$ cat config.mk
export PLATFORM = ihp-sg13g2
export DESIGN_NAME = dmx_receiver
export DESIGN_NICKNAME = d
export VERILOG_FILES = /design/src/rtl/dmx_receiver.sv
export SDC_FILE = /design/constraint.sdc
export NUM_CORES = 1
export LEC_CHECK = 0
export CORE_ASPECT_RATIO = 0.8
export CORE_MARGIN = 17
export CORE_UTILIZATION = 60
export DETAILED_ROUTE_END_ITERATION = 6
export DONT_BUFFER_PORTS = 1
export GPL_TIMING_DRIVEN = 0
export PLACE_DENSITY = 0.89
export SLEW_MARGIN = 20
export SYNTH_ARGS = -nofsm -noshare
export SYNTH_HDL_FRONTEND = slang
export SYNTH_SLANG_ARGS = --single-unit
$ cat constraint.sdc
create_clock -name CLK12 -period 1.7 [get_ports CLK12]
set_clock_uncertainty 0.05 [all_clocks]
set_input_delay 0.17 -clock CLK12 [delete_from_list [all_inputs] [get_ports CLK12]]
set_output_delay 0.17 -clock CLK12 [all_outputs]
set_load 0.01 [all_outputs]
$ cat src/rtl/dmx_receiver.sv
// DMX512 receiver: break/MAB detection, 250 kbaud slot framing, slot output.
// Slots are reported one per pulse with index and data held between pulses.
module dmx_receiver #(
  parameter int CLKS_PER_BIT   = 48,
  parameter int BREAK_MIN_CLKS = 1056,
  parameter int MAB_MIN_CLKS   = 96,
  parameter int NUM_SLOTS      = 513
) (
  input  logic       CLK12,
  input  logic       reset,
  input  logic       dmx_rx,
  output logic       slot_valid,
  output logic [9:0] slot_index,
  output logic [7:0] slot_data,
  output logic       packet_start,
  output logic       packet_error
);

  localparam logic [2:0] S_WAIT_BREAK = 3'd0;
  localparam logic [2:0] S_MAB        = 3'd1;
  localparam logic [2:0] S_IDLE       = 3'd2;
  localparam logic [2:0] S_START      = 3'd3;
  localparam logic [2:0] S_DATA       = 3'd4;
  localparam logic [2:0] S_STOP       = 3'd5;

  localparam int HALF = CLKS_PER_BIT / 2;
  localparam int CMAX = (MAB_MIN_CLKS > CLKS_PER_BIT) ?
                        MAB_MIN_CLKS : CLKS_PER_BIT;
  localparam int CW   = $clog2(CMAX + 1);
  localparam int LW   = $clog2(BREAK_MIN_CLKS + 1);

  logic          rx_m, rx_s, rx_d;
  logic [LW-1:0] low_count;
  logic [2:0]    state;
  logic [CW-1:0] cnt;
  logic [2:0]    bit_cnt;
  logic          stop2;
  logic [7:0]    shreg;
  logic [9:0]    idx;

  logic rise, fall, brk, tick_half, tick_bit;

  assign rise      = rx_s & ~rx_d;
  assign fall      = ~rx_s & rx_d;
  assign brk       = rise && (low_count == LW'(BREAK_MIN_CLKS));
  assign tick_half = (cnt == CW'(HALF));
  assign tick_bit  = (cnt == CW'(CLKS_PER_BIT));

  always_ff @(posedge CLK12) begin
    if (reset) begin
      rx_m <= 1'b1;
      rx_s <= 1'b1;
      rx_d <= 1'b1;
    end else begin
      rx_m <= dmx_rx;
      rx_s <= rx_m;
      rx_d <= rx_s;
    end
  end

  always_ff @(posedge CLK12) begin
    if (reset)
      low_count <= '0;
    else if (rx_s)
      low_count <= '0;
    else if (low_count != LW'(BREAK_MIN_CLKS))
      low_count <= low_count + 1'b1;
  end

  always_ff @(posedge CLK12) begin
    if (reset) begin
      state        <= S_WAIT_BREAK;
      cnt          <= '0;
      bit_cnt      <= '0;
      stop2        <= 1'b0;
      shreg        <= '0;
      idx          <= '0;
      slot_valid   <= 1'b0;
      slot_index   <= '0;
      slot_data    <= '0;
      packet_start <= 1'b0;
      packet_error <= 1'b0;
    end else begin
      slot_valid   <= 1'b0;
      packet_start <= 1'b0;
      packet_error <= 1'b0;
      // A completed break overrides whatever frame was in progress.
      if (brk) begin
        state <= S_MAB;
        cnt   <= CW'(1);
      end else begin
        case (state)
          S_MAB: begin
            if (fall) begin
              cnt <= CW'(1);
              if (cnt >= CW'(MAB_MIN_CLKS)) begin
                packet_start <= 1'b1;
                idx          <= '0;
                state        <= S_START;
              end else begin
                packet_error <= 1'b1;
                state        <= S_WAIT_BREAK;
              end
            end else if (cnt != CW'(MAB_MIN_CLKS)) begin
              cnt <= cnt + 1'b1;
            end
          end
          S_IDLE: begin
            if (fall) begin
              state <= S_START;
              cnt   <= CW'(1);
            end
          end
          S_START: begin
            if (tick_half) begin
              cnt     <= CW'(1);
              bit_cnt <= '0;
              state   <= rx_s ? S_IDLE : S_DATA;
            end else begin
              cnt <= cnt + 1'b1;
            end
          end
          S_DATA: begin
            if (tick_bit) begin
              cnt     <= CW'(1);
              shreg   <= {rx_s, shreg[7:1]};
              bit_cnt <= bit_cnt + 1'b1;
              if (bit_cnt == 3'd7) begin
                state <= S_STOP;
                stop2 <= 1'b0;
              end
            end else begin
              cnt <= cnt + 1'b1;
            end
          end
          S_STOP: begin
            if (tick_bit) begin
              cnt <= CW'(1);
              if (!rx_s) begin
                packet_error <= 1'b1;
                state        <= S_WAIT_BREAK;
              end else if (!stop2) begin
                stop2 <= 1'b1;
              end else begin
                slot_valid <= 1'b1;
                slot_data  <= shreg;
                slot_index <= idx;
                idx        <= idx + 1'b1;
                state      <= (idx == 10'(NUM_SLOTS - 1)) ?
                              S_WAIT_BREAK : S_IDLE;
              end
            end else begin
              cnt <= cnt + 1'b1;
            end
          end
          default: ;
        endcase
      end
    end
  end

endmodule

Word-level counts from Yosys, hierarchy flattened
Index checks and enable logic that the tools add are counted.
{"block": "word_totals", "register_bits": 67, "input_bits": 3, "output_inout_bits": 21, "word_cells": 125}
{"block": "op_classes", "n_addsub": 4, "magnitude_cmp": 1, "n_eq_ne": 31, "muxes": 41, "bitwise": 9, "n_reduce_logical": 22}
{"cell": "$mux 10", "count": 5}
{"cell": "$mux 7", "count": 5}
{"cell": "$mux 3", "count": 11}
{"cell": "$pmux 7 s4", "count": 1}
{"cell": "$ne 3x3->1 const B", "count": 8}
{"cell": "$pmux 10 s2", "count": 1}
{"cell": "$ne 2x2->1 const B", "count": 9}
{"cell": "$reduce_and 8->1", "count": 2}
{"cell": "$pmux 3 s5", "count": 1}
{"cell": "$mux 1", "count": 12}
{"cell": "$add 11x1->11 const B", "count": 1}
{"cell": "$eq 11x11->1 const B", "count": 1}
{"cell": "$ne 11x11->1 const B", "count": 1}
{"cell": "$add 10x1->10 const B", "count": 1}
{"cell": "$eq 10x10->1 const B", "count": 1}
{"cell": "$reduce_bool 5->1", "count": 2}
{"cell": "$eq 3x3->1 const B", "count": 3}
{"cell": "$reduce_and 3->1", "count": 3}
{"cell": "$ne 4x4->1 const B", "count": 2}
{"cell": "$add 7x1->7 const B", "count": 1}
{"cell": "$eq 7x5->1 const B", "count": 1}
{"cell": "$eq 7x6->1 const B", "count": 1}
{"cell": "$ge 7x7->1 const B", "count": 1}
{"cell": "$ne 7x7->1 const B", "count": 1}
{"cell": "other kinds (19)", "count": 33}

Longest topological paths before layout
Gate-level depths: netlist (run 1).
{"block": "depth", "ltp_word": 7, "mapped_depth": 8}

Least setup slack after synthesis (run 1)
OpenSTA, ideal clock, no wires.
{"block": "synth_timing", "kind": "flip-flop to flip-flop", "start": "reg cnt[0]", "end": "reg idx[1]", "setup_ns": 0.129, "arrival_time_ns": 1.219, "required_ns": 1.521, "path_slack_ns": 0.302, "stages_incl_launch_ff": 9, "synth_period_minus_slack_ns": 1.398, "path_cell_list": "dfrbpq_1 > buf_16 > or4_1 > buf_4 > or4_1 > a22oi_1 > buf_4 > nand4_1 > o21ai_1"}
{"block": "synth_via", "elab_chain_len": 3, "elab_cells_between_ends": 5, "classes_between": "order compare (1); eq/ne (3); reduce/logical (1)"}
{"element": "start, declared", "line_no": "35", "source": "logic [CW-1:0] cnt;"}
{"element": "start signal, assigned", "line_no": "105", "source": "cnt <= cnt + 1'b1;"}
{"element": "start signal, assigned", "line_no": "120", "source": "cnt <= cnt + 1'b1;"}
{"element": "start signal, assigned", "line_no": "133", "source": "cnt <= cnt + 1'b1;"}
{"element": "$ge 7x7->1 or $eq 7x6->1 (tied branches)", "line_no": "96, 47"}
{"element": "$ne 2x2->1 (no line)"}
{"element": "$reduce_and 7->1 (no line) *"}
{"element": "end signal, assigned", "line_no": "148", "source": "idx <= idx + 1'b1;"}
{"element": "end, declared", "line_no": "39", "source": "logic [9:0] idx;"}
Mark *: on every way between the ends. The rest lies on a longest branch, timed or not.
A chain may end at the register's enable or synchronous reset.

Worst setup path after layout (run 1)
{"block": "layout_timing", "start": "reg cnt[0]", "end": "reg slot_index[2]"}
{"block": "layout_via", "elab_chain_len": 2}
{"element": "$eq 7x6->1", "line_no": "47", "source": "assign tick_bit = (cnt == CW'(CLKS_PER_BIT));"}
{"element": "$reduce_and 5->1 (no line)"}
{"element": "end signal, assigned", "line_no": "147", "source": "slot_index <= idx;"}
{"element": "end, declared", "line_no": "13", "source": "output logic [9:0] slot_index,"}
No other way between the ends.

==> results of run 1 <==
## sequential cells by signal (all words and copies together) (netlist names)
signal / count
bit_cnt: 3
cnt: 7
idx: 10
low_count: 11
packet_error: 1
packet_start: 1
rx_d: 1
rx_m: 1
rx_s: 1
shreg: 8
slot_data: 8
slot_index: 10
slot_valid: 1
state: 3
stop2: 1
## placed cells by master, fill, tap and decap left out, drive strengths merged
master,n
nor3,13
nand3b,3
a221oi,8
and2,5
and4,5
tiehi,67
a21o,8
xor2,9
or2,9
xnor2,10
nor2,32
o21ai,17
dfrbpq,67
nor2b,6
nand3,14
or4,6
nand4,6
nand2b,10
inv,29
nand2,72
buf,66
or3,1
and3,4
nor4,10
a22oi,6
mux2,2
dlygate4sd3,2
a21oi,41
## path summary, 6_finish.rpt
path | from | end | slack, ps | depth (start not counted)
worst max-delay path | cnt[0] | slot_index[2] | 70 | 10
worst min-delay path | reset | state[1] | 50 | 2
worst max register to register | cnt[0] | slot_index[2] | 70 | 10
worst min register to register | rx_m | rx_s | 240 | 1
## through the flow
step | setup WS [ps] | setup TNS (ps) | hold slack [ps] | std cells | total power [W]
6_report | 73.5 | 0 | 45.6 | 528 | 0.00337
2_1_floorplan | 302 | 0 | 216 | 468 | 0.00218
5_1_grt | -11.3 | -44.6 | 24.8 | 528 | 0.00347
4_1_cts | 10.3 | 0 | 35.5 | 526 | 0.00338
3_5_place_dp | -317 | -3200 | 224 | 489 | 0.00220
3_3_place_gp | 162 | 0 | 218 | 468 | 0.00219
## where the power goes
part / switching [W] / total, W / internal, W
clock network: 0.000460 / 0.00119 / 0.000732
registers: 0.00000220 / 0.00213 / 0.00213
logic: 0.0000410 / 0.0000515 / 0.0000104
## area by class of cell
cell class / count / area share
timing repair buffer: 31 / 0.0384
multi-input combinational: 297 / 0.376
sequential: 67 / 0.419
inverter: 16 / 0.0111
tie: 67 / 0.0620
clock inverter: 13 / 0.00903
buffer: 20 / 0.0343
clock buffer: 17 / 0.0500
## cell families (layout without fill, tap and decap cells)
| family | count (synthesis) | after routing | synth area share |
|---|---|---|---|
| flops | 67 | 67 | 0.496 |
| other cells | 1 | 67 | 0.00110 |
| compound gates | 80 | 80 | 0.132 |
| simple gates | 196 | 196 | 0.265 |
| buf+inv | 37 | 97 | 0.0592 |
| xor+xnor | 19 | 19 | 0.0417 |
| mux | 2 | 2 | 0.00548 |
## routing by layer
| metal | routed length (µm) | share of wire | vias up | GRT usage |
|---|---|---|---|---|
| Metal4 | 786 | 0.065 | 11 | 0.00222 |
| Metal1 | - | - | 1616 | - |
| Metal2 | 6260 | 0.52 | 1421 | 0.229 |
| Metal3 | 4950 | 0.41 | 166 | 0.131 |
| Metal5 | 85 | 0.0070 | - | 0 |
## critical path, cell delays in order (launching register included)
cell	delay (ps)
dfrbpq_2	200
buf_8	90
or4_1	190
buf_8	100
or4_1	270
a21oi_2	100
buf_4	140
buf_8	90
buf_4	120
nand2_2	70
a21oi_2	80
## timing repair
item	in CTS	in global routing
setup endpoints to repair	18	20
setup buffers	5	3
pin swaps	3	9
endpoints found under the hold margin	3	0
hold buffers	2	0
gates resized for setup	6	12
==> results.md, run 1 <==
- Critical Path AT: 1790 ps
- Final-layout fill cell count: 457
- Most common flop cell mapped by yosys: dfrbpq_1
- Crit path required time: 1860 ps
- Via density: 6.09
- Core box area: 10600 µm²
- DIE HEIGHT: 128 µm
- Peak supply drop: 3620 µV
- CTS root buf: buf_4
- Post-DP HPWL: 8770 µm
- P_leak: 220 nW
- Count leader, synth: dfrbpq_1
- Max-fanout violation count: 1
- Routed WL: 12100 µm
- GPL Wtd Cong: 0.458
- Number of buffers added on ports: 0
- Final setup viols: 0
- PD cells: 430 nW/µm²
- Largest cells by area after synthesis: dfrbpq_1 (50%), nand2_1 (6.8%), a21oi_1 (4.0%), nor2_1 (3.4%), a21oi_2 (2.6%)
- Synth cell types: 36
- Antenna Cells: 0
- Die ar.: 19400 µm²
- Measured slew at the worst slew-check pin: 257 ps
- CP Class: reg2reg
- IO Count: 24
- Top fanout value on the critical path: 8
- ANT nets after route: 0
- Post-layout util: 0.738
- Rows: 24
- N_taps: 0
- Relative slew slack: 0.897
- Startpoint Class: register
- Net count, final: 520
- Final instance area: 7840 µm²
- Cells after synthesis: 402
- DR pass1 iterations: 5
- Endpoints failing hold: 0
- Clock slew at reported path FFs: 30 ps
- Clock latency on the worst-skew pair: 340 ps
- Top post-synthesis cells by count: dfrbpq_1 (67), nand2_1 (62), nor2_1 (31)
- H-tree depth: 4
- Global route overflow: 0
- Failing checks: fanout limit
- Via Count: 3214
- Post-synthesis sequential area ratio: 0.496
- Clock Path Buffers: 2
- Synthesis Warnings: 1
- Die Wd: 151 µm
- DRC: 0
- Placed instance area: 7250 µm²
- CTS tree: built
- Initial Util: 0.623
- CTS Buf Count: 17
- Initial DRC count: 268
- Vias in the first global route: 3131
- Fin crit share: 0.957
- Synth-to-layout area growth: 18.4%
- Avg Cell Area, Syn: 16.5 µm²
- Multi-input gate area: 2950 µm²
- Min Tclk post-route: 1630 ps
- Per-cell routed wire length: 22.9 µm
- First-pass GRT wire length: 19300 µm
- Total track usage: 0.0868
- Crit end category: register
- Syn Std Cell Area: 6620 µm²
- Synth Register Bits: 67
- Register area: 3280 µm²
- FMAX: 0.615 GHz
- Synth area leader: dfrbpq_1
- Max Slew Vio Count: 0
- Worst hold path type: in2reg
- Max-cap violation count: 0
- Initial antenna violation count: 0
- Post-synth top area share: 0.496
- Largest net degree at the start of global routing: 17
- Sink Count: 67
- Status: finished, violations left
- Share of layout cells above drive strength 1: 0.119
No activity file was read; power rests on OpenSTA's default activity.
==> run 2, diff against run 1 <==
==> constraint.sdc (replaced) <==
create_clock -name CLK12 -period 1.7 [get_ports CLK12]
set_clock_uncertainty 0.05 [all_clocks]
set_input_delay 0.085 -clock CLK12 [delete_from_list [all_inputs] [get_ports CLK12]]
set_output_delay 0.085 -clock CLK12 [all_outputs]
set_load 0.01 [all_outputs]
==> results.md, run 2 (same netlist as run 1, synthesis figures left out) <==
- Min Tclk post-route: 1630 ps
- Relative slew slack: 0.895
- Most frequent cells in the layout: tiehi (67), dfrbpq_1 (66), nand2_1 (62), nor2_1 (31), buf_1 (30)
- Clock Path Buffers: 2
- ANT nets after route: 0
- Via density: 6.08
- Sequential share of power: 0.631
- Hold Crit Depth: 2
- N_taps: 0
- First-pass GRT wire length: 19300 µm
- Switch share: 0.149
- Post-DP HPWL: 8770 µm
- Final worst setup slack: 72.0 ps
- Measured slew at the worst slew-check pin: 264 ps
- Int Power: 0.00287 W
- Startpoint Class: register
- Sink Count: 67
- IO Count: 24
- Endpoints failing hold: 0
- CTS root buf: buf_4
- Status: finished, violations left
- Biggest register: low_count
- H-tree depth: 4
- Initial Util: 0.623
- Routed WL: 12100 µm
- P_leak: 220 nW
- Vias in the first global route: 3128
- Pre-CTS setup slack: -317 ps
- Top fanout value on the critical path: 8
- Largest net degree at the start of global routing: 17
- Peak supply drop: 3620 µV
- FMAX: 0.614 GHz
- Clock latency on the worst-skew pair: 340 ps
- GPL Wtd Cong: 0.458
- Final-layout fill cell count: 457
- Total track usage: 0.0867
- Share of layout cells above drive strength 1: 0.119
- Max-fanout violation count: 1
- Synth-to-layout area growth: 18.4%
- Number of buffers added on ports: 0
- Fin crit share: 0.958
- Final non-filler cell total: 528
- CP Class: reg2reg
- Die Wd: 151 µm
- Max reg flops: 11
- Antenna Cells: 0
- Crit path required time: 1860 ps
- Die ar.: 19400 µm²
- Placed cells: 489
- Global route overflow: 0
- Rows: 24
- CTS tree: built
- Failing checks: fanout limit
- Critical Path AT: 1790 ps
- Clock network fraction of design power: 0.353
- Worst hold path type: in2reg
- Per-cell routed wire length: 22.9 µm
- Final setup viols: 0
- Net load switching power: 0.000504 W
- Commonest non-fill, non-tap cell in the layout: tiehi
- DR pass1 iterations: 4
- Max Slew Vio Count: 0
- Top flop regs: low_count (11), idx (10), slot_index (10)
- CTS Buf Count: 17
- DRC: 0
- Clock slew at reported path FFs: 30 ps
- Crit end category: register
- Combinational Power Share: 0.015
- DIE HEIGHT: 128 µm
- Core box area: 10600 µm²
- Worst r2r path cells: 10
- Via Count: 3211
- Net count, final: 520
- Initial antenna violation count: 0
- PD cells: 431 nW/µm²
- Max-cap violation count: 0
- Initial DRC count: 262
[run 2: cell counts in the layout (fill, tap and decap cells not counted)]
Identical to the previous run, type by type.
[run 2: cell type report]
| cell class | instances | area (µm²) | share of cell area |
|---|---|---|---|
| Tie cell | 67 | 486 | 0.0620 |
| Multi-Input combinational cell | 297 | 2950 | 0.376 |
| Sequential cell | 67 | 3280 | 0.419 |
| Clock inverter | 13 | 70.8 | 0.00903 |
| Timing Repair Buffer | 31 | 301 | 0.0384 |
| Buffer | 20 | 269 | 0.0343 |
| Inverter | 16 | 87.1 | 0.0111 |
| Clock buffer | 17 | 392 | 0.0500 |
[run 2: per-stage QoR]
stage	hold slack, ps	total power, W	util	cell area, µm²	TNS, ps
after floorplan	140	0.00218	-	7100	0
after global placement	143	0.00219	0.668	7100	0
after detailed placement	146	0.00220	0.682	7250	-3200
after CTS	155	0.00338	0.734	7800	0
after global routing	167	0.00347	0.738	7840	-44.7
final	175	0.00337	0.738	7840	0
[run 2: worst max-delay path, cell delays in order (launching register included)]
cell and delay [ps]:
dfrbpq_1 180, buf_8 80, buf_1 140, nand3b_1 190, or4_1 280, a21oi_2 100
buf_4 140, buf_8 90, buf_4 120, nand2_2 70, a21oi_2 80
[run 2: layer usage]
layer   routed length (µm)  GRT usage  vias up
Metal1                   -          -     1615
Metal2                6320      0.228     1433
Metal3                5020      0.131      158
Metal4                 706    0.00222        5
Metal5                  35          0        -
[run 2: path summary, 6_finish.rpt]
| check | startpoint | end | slack (ps) |
|---|---|---|---|
| max | state[1] | slot_index[2] | 70 |
| min | dmx_rx | rx_m | 180 |
| min reg2reg | rx_m | rx_s | 240 |
| max reg2reg | state[1] | slot_index[2] | 70 |
[run 2: power groups by stage]
stage	combinational, W	clock, W	sequential [W]
2_1_floorplan	0.0000333	0	0.00215
3_3_place_gp	0.0000406	0	0.00215
3_5_place_dp	0.0000442	0	0.00215
4_1_cts	0.0000478	0.00121	0.00213
5_1_grt	0.0000583	0.00128	0.00213
6_report	0.0000519	0.00119	0.00213
[run 2: timing repair]
action | 4_1_cts | 5_1_grt
setup endpoints to repair | 18 | 20
hold buffers | 2 | 0
gates resized for setup | 6 | 12
pin swaps | 3 | 9
setup buffers | 5 | 3
endpoints found under the hold margin | 7 | 0
==> run 3, diff against run 2 <==
--- a/config.mk
+++ b/config.mk
@@ -16,3 +16,4 @@
 export SYNTH_ARGS = -nofsm -noshare
 export SYNTH_HDL_FRONTEND = slang
 export SYNTH_SLANG_ARGS = --single-unit
+export TNS_END_PERCENT = 20
==> constraint.sdc (replaced) <==
create_clock -name CLK12 -period 1.69 [get_ports CLK12]
set_clock_uncertainty 0.05 [all_clocks]
set_input_delay 0.0845 -clock CLK12 [delete_from_list [all_inputs] [get_ports CLK12]]
set_output_delay 0.0845 -clock CLK12 [all_outputs]
set_load 0.01 [all_outputs]
==> results.md, run 3 (same netlist as run 1, synthesis figures left out) <==
- Sink Count: 67
- Clock slew at reported path FFs: 30 ps
- Critical Path AT: 1760 ps
- Cell mode on critical path: buf_8
- CTS Buf Count: 17
- Rows: 24
- Min Tclk post-route: 1590 ps
- Hold slack: 175 ps
- Failing checks: fanout limit
- IO Count: 24
- Highest routed layer: Metal5
- Power, Total: 0.00339 W
- Status: finished, violations left
- Global route overflow: 0
- H-tree depth: 4
- Relative slew slack: 0.896
- DRC: 0
- Antenna Cells: 0
- Endpoints failing hold: 0
- Post-DP HPWL: 8770 µm
- Final setup viols: 0
- Placed cells: 489
- Top fanout value on the critical path: 8
- Initial DRC count: 278
- Largest net degree at the start of global routing: 17
- CTS tree: built
- Wl on Metal2: 6290 µm
- Top flop regs: low_count (11), idx (10), slot_index (10)
- Commonest non-fill, non-tap cell in the layout: tiehi
- Synth-to-layout area growth: 18.6%
- Via density: 6.10
- Peak supply drop: 5510 µV
- Max Slew Vio Count: 0
- FMAX: 0.628 GHz
- Measured slew at the worst slew-check pin: 261 ps
- Final-layout fill cell count: 451
- Clock Path Buffers: 2
- Max reg flops: 11
- Metal3 routed WL: 4990 µm
- Number of buffers added on ports: 0
- Share of layout cells above drive strength 1: 0.119
- Total track usage: 0.0867
- CP Class: reg2reg
- Fin crit share: 0.943
- Clock latency on the worst-skew pair: 340 ps
- Die ar.: 19400 µm²
- Most frequent cells in the layout: tiehi (67), dfrbpq_1 (66), nand2_1 (62), nor2_1 (31), buf_1 (30)
- Crit-path cells: or4_1 -> buf_8 -> or4_1 -> a21oi_2 -> buf_8 -> buf_8 -> buf_4 -> nand2_2 -> a21oi_2
- Routed WL: 12100 µm
- Crit end category: register
- Max-fanout violation count: 1
- Post-layout util: 0.739
- GPL Wtd Cong: 0.458
- Startpoint Class: register
- Net count, final: 520
- Via Count: 3223
- Biggest register: low_count
- Die Wd: 151 µm
- DR pass1 iterations: 5
- Slowest-stage cell, CP: or4_1
- Max-cap violation count: 0
- Crit path required time: 1850 ps
- Per-cell routed wire length: 22.9 µm
- Metal4 wire length: 774 µm
- Max incr delay on CP: 260 ps
- Vias in the first global route: 3128
- CTS root buf: buf_4
- N_taps: 0
- First-pass GRT wire length: 19300 µm
- DIE HEIGHT: 128 µm
- ANT nets after route: 0
- P_leak: 221 nW
- Hold Crit Depth: 2
- RSZ-0062 raised after global routing: no
- Worst hold path type: in2reg
- Core box area: 10600 µm²
- Initial antenna violation count: 0
- Final non-filler cell total: 528
- Worst r2r path cells: 9
- Initial Util: 0.623
- PD cells: 433 nW/µm²
==> run 3: through the flow <==
stage	cell area (µm²)	setup WS, ps	setup TNS (ps)
global route	7850	4.97	0
global placement	7100	152	0
finish	7850	96.5	0
detailed placement	7250	-327	-3370
CTS	7800	0.270	0
floorplan	7100	292	0
==> run 3: worst paths after layout <==
| path | start | to | slack [ps] |
|---|---|---|---|
| max reg2reg | cnt[1] | slot_index[2] | 100 |
| min | dmx_rx | rx_m | 180 |
| max | cnt[1] | slot_index[2] | 100 |
| min reg2reg | rx_m | rx_s | 240 |
==> run 3: report_power, final <==
part	internal [W]	switching (W)	total (W)
combinational	0.0000105	0.0000418	0.0000524
clock	0.000736	0.000463	0.00120
sequential	0.00214	0.00000225	0.00214
==> run 3: layer usage <==
layer | vias up | global-route usage
Metal3 | 170 | 0.131
Metal5 | - | 0
Metal2 | 1433 | 0.228
Metal1 | 1616 | -
Metal4 | 4 | 0.00222
==> run 3: repair_timing <==
action                                  in CTS  in global routing
gates resized for setup                      6                 13
endpoints found under the setup margin      19                 21
setup buffers                                5                  3
hold endpoints to repair                     7                  0
hold buffers                                 2                  0
pin swaps                                    3                  9
==> run 3: worst max-delay path: cells and delay by family (launching register included) <==
family	cells	cell delay, ps
compound gates	2	200
buf+inv	4	400
flops	1	220
simple gates	3	590
==> run 3: final cells by class <==
cell class / instances / area (µm²) / share of cell area
Inverter: 16 / 87.1 / 0.0111
Multi-Input combinational cell: 297 / 2950 / 0.376
Clock inverter: 13 / 70.8 / 0.00902
Tie cell: 67 / 486 / 0.0620
Sequential cell: 67 / 3280 / 0.418
Timing Repair Buffer: 31 / 310 / 0.0395
Clock buffer: 17 / 392 / 0.0499
Buffer: 20 / 269 / 0.0342
